[config.mk]
export PLATFORM = ihp-sg13g2
export DESIGN_NAME = pid_mixer_seq
export DESIGN_NICKNAME = d
export VERILOG_FILES = /design/src/rtl/pid_mixer_seq.sv
export SDC_FILE = /design/constraint.sdc
export NUM_CORES = 2
export LEC_CHECK = 0
export ABC_AREA = 1
export BUFFER_PORTS_ARGS = -buffer_cell sg13g2_buf_4
export CORE_ASPECT_RATIO = 0.75
export CORE_UTILIZATION = 35
export CTS_CLUSTER_DIAMETER = 60
export CTS_CLUSTER_SIZE = 4
export DETAILED_ROUTE_END_ITERATION = 8
export GPL_TIMING_DRIVEN = 0
export PLACE_DENSITY_LB_ADDON = 0.2
export SKIP_LAST_GASP = 1
export SLEW_MARGIN = 20
export SYNTH_ARGS = -nofsm -noshare
export SYNTH_HDL_FRONTEND = slang
export SYNTH_SLANG_ARGS = --single-unit
[constraint.sdc]
create_clock -name clk -period 14.9 [get_ports clk]
set_clock_uncertainty 0.1 [all_clocks]
set_input_delay 1.49 -clock clk [delete_from_list [all_inputs] [get_ports clk]]
set_output_delay 1.49 -clock clk [all_outputs]
set_load 0.01 [all_outputs]
[src/rtl/pid_mixer_seq.sv]
// Quadcopter PID (P/I/D per axis on one shared multiplier) followed by a
// 4-motor mixer with per-motor duty saturation.
module pid_mixer_seq #(
    parameter int DW       = 24,
    parameter int GW       = 16,
    parameter int FRAC     = 8,
    parameter int OW       = 16,
    parameter int AXIS_LIM = 20000,
    parameter int DUTY_MIN = 0,
    parameter int DUTY_MAX = 50000
) (
    input  logic            clk,
    input  logic            rst_n,
    input  logic            start,
    input  logic            armed,
    input  logic [OW-1:0]   pwm_base,
    input  logic [3*DW-1:0] err_p,
    input  logic [3*DW-1:0] err_i,
    input  logic [3*DW-1:0] err_d,
    input  logic [3*GW-1:0] gain_p,
    input  logic [3*GW-1:0] gain_i,
    input  logic [3*GW-1:0] gain_d,
    output logic            busy,
    output logic            done,
    output logic [3:0]      sat,
    output logic [OW-1:0]   pwm_duty_1,
    output logic [OW-1:0]   pwm_duty_2,
    output logic [OW-1:0]   pwm_duty_3,
    output logic [OW-1:0]   pwm_duty_4
);

    localparam int AW = DW + GW + 3;
    localparam int MW = OW + 3;

    typedef enum logic [1:0] {S_IDLE, S_MAC, S_MIX, S_UPD} state_t;

    state_t state, state_nxt;

    logic [OW-1:0]          base_q;
    logic signed [DW-1:0]   ep_a [3];
    logic signed [DW-1:0]   ei_a [3];
    logic signed [DW-1:0]   ed_a [3];
    logic [GW-1:0]          gp_a [3];
    logic [GW-1:0]          gi_a [3];
    logic [GW-1:0]          gd_a [3];

    logic [1:0]             ax_q;
    logic [1:0]             kind_q;
    logic signed [AW-1:0]   acc;
    logic signed [MW-1:0]   term_q [3];

    logic [OW-1:0]          mix_q [4];
    logic [3:0]             mix_sat_q;

    logic signed [DW-1:0]   err_sel;
    logic [GW-1:0]          gain_sel;
    logic signed [DW+GW:0]  prod;
    logic signed [AW-1:0]   acc_sum;
    logic signed [AW-1:0]   shifted;
    logic signed [MW-1:0]   term_new;
    logic signed [MW-1:0]   base_s;
    logic signed [MW-1:0]   m [4];
    logic [OW-1:0]          duty_c [4];
    logic [3:0]             sat_c;

    assign busy = (state != S_IDLE);

    always_comb begin
        state_nxt = state;
        unique case (state)
            S_IDLE: if (start) state_nxt = S_MAC;
            S_MAC:  if (ax_q == 2'd2 && kind_q == 2'd2) state_nxt = S_MIX;
            S_MIX:  state_nxt = S_UPD;
            S_UPD:  state_nxt = S_IDLE;
            default: state_nxt = S_IDLE;
        endcase
    end

    // Gain is unsigned: prepend a zero so the signed multiply treats it as positive.
    always_comb begin
        err_sel  = '0;
        gain_sel = '0;
        case (kind_q)
            2'd0: begin err_sel = ep_a[ax_q]; gain_sel = gp_a[ax_q]; end
            2'd1: begin err_sel = ei_a[ax_q]; gain_sel = gi_a[ax_q]; end
            default: begin err_sel = ed_a[ax_q]; gain_sel = gd_a[ax_q]; end
        endcase
        prod    = err_sel * $signed({1'b0, gain_sel});
        acc_sum = acc + AW'(prod);
        shifted = acc_sum >>> FRAC;
        if (shifted > AW'(AXIS_LIM))
            term_new = MW'(AXIS_LIM);
        else if (shifted < -AW'(AXIS_LIM))
            term_new = -MW'(AXIS_LIM);
        else
            term_new = MW'(shifted);
    end

    always_comb begin
        base_s = $signed({3'b000, base_q});
        m[0] = base_s - term_q[0] - term_q[1] - term_q[2];
        m[1] = base_s - term_q[0] + term_q[1] + term_q[2];
        m[2] = base_s + term_q[0] - term_q[1] + term_q[2];
        m[3] = base_s + term_q[0] + term_q[1] - term_q[2];
        sat_c = '0;
        for (int unsigned n = 0; n < 4; n++) begin
            duty_c[n] = OW'(m[n]);
            if (m[n] < MW'(DUTY_MIN)) begin
                duty_c[n] = OW'(DUTY_MIN);
                sat_c[n]  = 1'b1;
            end else if (m[n] > MW'(DUTY_MAX)) begin
                duty_c[n] = OW'(DUTY_MAX);
                sat_c[n]  = 1'b1;
            end
        end
    end

    always_ff @(posedge clk or negedge rst_n) begin
        if (!rst_n) state <= S_IDLE;
        else        state <= state_nxt;
    end

    always_ff @(posedge clk or negedge rst_n) begin
        if (!rst_n) begin
            base_q     <= '0;
            ax_q       <= '0;
            kind_q     <= '0;
            acc        <= '0;
            mix_sat_q  <= '0;
            done       <= 1'b0;
            sat        <= '0;
            pwm_duty_1 <= '0;
            pwm_duty_2 <= '0;
            pwm_duty_3 <= '0;
            pwm_duty_4 <= '0;
            for (int unsigned i = 0; i < 3; i++) begin
                ep_a[i]   <= '0;
                ei_a[i]   <= '0;
                ed_a[i]   <= '0;
                gp_a[i]   <= '0;
                gi_a[i]   <= '0;
                gd_a[i]   <= '0;
                term_q[i] <= '0;
            end
            for (int unsigned n = 0; n < 4; n++) mix_q[n] <= '0;
        end else begin
            done <= 1'b0;
            unique case (state)
                S_IDLE: if (start) begin
                    base_q <= pwm_base;
                    ax_q   <= '0;
                    kind_q <= '0;
                    acc    <= '0;
                    for (int unsigned i = 0; i < 3; i++) begin
                        ep_a[i] <= err_p[i*DW +: DW];
                        ei_a[i] <= err_i[i*DW +: DW];
                        ed_a[i] <= err_d[i*DW +: DW];
                        gp_a[i] <= gain_p[i*GW +: GW];
                        gi_a[i] <= gain_i[i*GW +: GW];
                        gd_a[i] <= gain_d[i*GW +: GW];
                    end
                end
                S_MAC: begin
                    if (kind_q == 2'd2) begin
                        term_q[ax_q] <= term_new;
                        acc          <= '0;
                        kind_q       <= '0;
                        if (ax_q != 2'd2) ax_q <= ax_q + 2'd1;
                    end else begin
                        acc    <= acc_sum;
                        kind_q <= kind_q + 2'd1;
                    end
                end
                S_MIX: begin
                    for (int unsigned n = 0; n < 4; n++)
                        mix_q[n] <= armed ? duty_c[n] : OW'(DUTY_MIN);
                    mix_sat_q <= armed ? sat_c : 4'b0000;
                end
                S_UPD: begin
                    pwm_duty_1 <= mix_q[0];
                    pwm_duty_2 <= mix_q[1];
                    pwm_duty_3 <= mix_q[2];
                    pwm_duty_4 <= mix_q[3];
                    sat        <= mix_sat_q;
                    done       <= 1'b1;
                end
                default: ;
            endcase
        end
    end

endmodule

==> metrics.txt <==
crit path buf inv count 31; post-route minimum period 10.50 ns; Maximum Capacitance Violations 0; die area between 200000 and 300000 um2; number of cell rows ~120; required time at the worst-slack endpoint 15.10 ns; hold-fix buffer count after cts 0; number of pins exceeding their max-slew limit in the final report 0; arrival time of the worst setup path approximately 11 ns; cell occurring most often along the worst timing path sg13g2_buf_1; Buffers on Ports approximately 450; crit path capture type register; H-tree levels 5; Final ANT Viol Nets 0; Top FF cell, synth sg13g2_dfrbpq_1; max-fanout violation count 1; pin count of the biggest net entering global routing 17; CTS Buf Count a little over 200; Top Ports 450; top area cells in the synthesized netlist sg13g2_dfrbpq_1 (33%), sg13g2_nand2_1 (11%), sg13g2_xor2_1 (8.3%); die height 474 um; hpwl dp about 210000 um; later-pin clock latency in the skew report between 0.4 and 0.5 ns; count of synthesis-stage warnings from yosys 1; vias in the first global route about 46000; area inside the core boundary ~250000 um2; top fanout value on the critical path 8; netlist area before placement 90100 um2; total grt overflow 0; Post-CTS Setup Repair Bufs 0; highest cell delay on the worst timing path between 0.3 and 0.4 ns; fraction of final layout cells sized beyond drive strength 1 0.139; Metal2 wire length about 120000 um; via-per-instance ratio approximately 5.9; synthesized instance count 6405; buffer type at the clock tree root sg13g2_buf_16; final hold violation count 0; CP delay by family, top buffers and inverters; most common cell after layout, fill and taps aside sg13g2_nand2_1; clock slew seen by the registers of the worst setup and hold paths ~0.020 ns; setup repair after global routing missed its margin false; period utilization 0.705; weighted congestion reported at the end of routability-driven placement about 0.50; routed length per placed instance roughly 33 um; category of the most critical setup path register to register; result of the run finished with violations; Starting Density 0.354; #FFs+latches synth 610; sequential area share after synthesis 0.332; DRC errors left 0; Tapcells 0; number of library cell types mapped by synthesis 41; number of antenna violations at the first check in global routing 3; path category of the worst min-delay check register to register; total number of vias ~44000; actual transition at the worst max-transition pin 0.572 ns; highest routed layer Metal5; portion of synthesized cell area occupied by the leading cell type 0.332; number of setup violations in the final report 0; total clock sinks 610; most used cells in the layout excluding fill and tap cells sg13g2_nand2_1 (1366), sg13g2_dfrbpq_1 (610), sg13g2_xor2_1 (517); filler cell count about 16000; CP Launch Type register; cell taking the most area after synthesis sg13g2_dfrbpq_1; total routing usage reported by global routing 0.107; Crit-path slowest cell sg13g2_buf_1; hold slack final roughly 0.19 ns; worst slew slack as a fraction of its limit 0.772; maximum buffer depth of the clock tree 4; peak clock frequency supported by timing about 0.095 GHz; Metal3 WL post-DR 124000 um; routed length on Metal4 between 5000 and 6000 um; clock tree from TritonCTS done; setup_tns 0 ns; violated checks fanout limit; initial detailed-routing violation count 2084; global-route wire length before repair 354000 um; Area Growth Syn to Fin 20.4%; first-pass iteration count of the detailed router 5; # nets final between 7000 and 8000; net count of the mapped netlist just under 7000; final wirelength about 250000 um; Die X 621 um; post-CTS resize count 0; mean cell area of the mapped netlist between 10 and 15 um2
[path summary, 6_finish.rpt]
path	startpoint	end	slack (ns)	depth (start not counted)
setup / recovery	ax_q[1]	term_q[39]	4.40	64
min in group asynchronous	rst_n	acc[23]	1.44	2
hold reg to reg	mix_q[19]	mix_q[19]	0.19	2
setup reg to reg	ax_q[1]	term_q[39]	4.40	64
max in group asynchronous	rst_n	gi_a[8]	11.62	7
hold / removal	mix_q[19]	mix_q[19]	0.19	2
[cells by family after synthesis]
| group | share of synthesized area |
|---|---|
| DFF | 0.332 |
| buffers and inverters | 0.0905 |
| AOI/OAI and AO/OA | 0.0870 |
| muxes | 0.0791 |
| and+or+nand+nor | 0.251 |
| xor gates and xnor gates | 0.161 |
[synthesized netlist by cell type, drive strengths merged, types with 129 or more instances]
| library cell | count |
|---|---|
| nand2 | 1455 |
| dfrbpq | 610 |
| nor2 | 528 |
| xor2 | 517 |
| xnor2 | 482 |
| inv | 467 |
| mux2 | 393 |
| o21ai | 341 |
| nand3 | 330 |
| buf | 328 |
| a21oi | 244 |
| nand2b | 171 |
| a21o | 163 |
| and2 | 130 |
| nor2b | 129 |
[per-stage QoR]
step	instances	util	cell area [um2]	worst slack [ns]
after floorplan	6405	-	90100	9.97
after global placement	6854	0.380	96600	7.81
after detailed placement	7170	0.389	98900	4.37
after CTS	7394	0.426	108000	4.32
after global routing	7394	0.426	108000	3.39
final	7395	0.426	108000	4.40
[final cells by class]
class                   instances  area [um2]  area share
multi-input cells            5000       52100       0.480
clock inverters                15        94.3    0.000870
flip-flops and latches        610       29900       0.275
inverters                     467        2810      0.0259
plain buffers                 328        5350      0.0493
repair buffers                765        8810      0.0812
diodes                          1        5.44   0.0000502
clock buffers                 209        9480      0.0874
[flip-flops by register name, indices dropped and copies added, names as in the netlist, 43 cells and up]
signal	count
gi_a	48
term_q	48
acc	43
ed_a	72
gp_a	48
ei_a	72
mix_q	64
ep_a	72
gd_a	48
[routing by layer]
layer | up-vias | GRT usage
Metal1 | 22900 | -
Metal2 | 20300 | 0.226
Metal3 | 727 | 0.198
Metal4 | 52 | 0.00259
Metal5 | - | 0.00157
[worst register-to-register path, delay by kind of cell, from the launching register on]
kind	cells	stage delay [ns]
AO/OA/AOI/OAI	2	0.36
AND/OR/NAND/NOR	21	2.22
XOR/XNOR	10	1.71
buffers and inverters	31	5.80
flip-flops	1	0.21
Power is left out: the tool's default activity adds up to more than one toggle a clock period on the data nets, which glitch-free logic cannot reach.
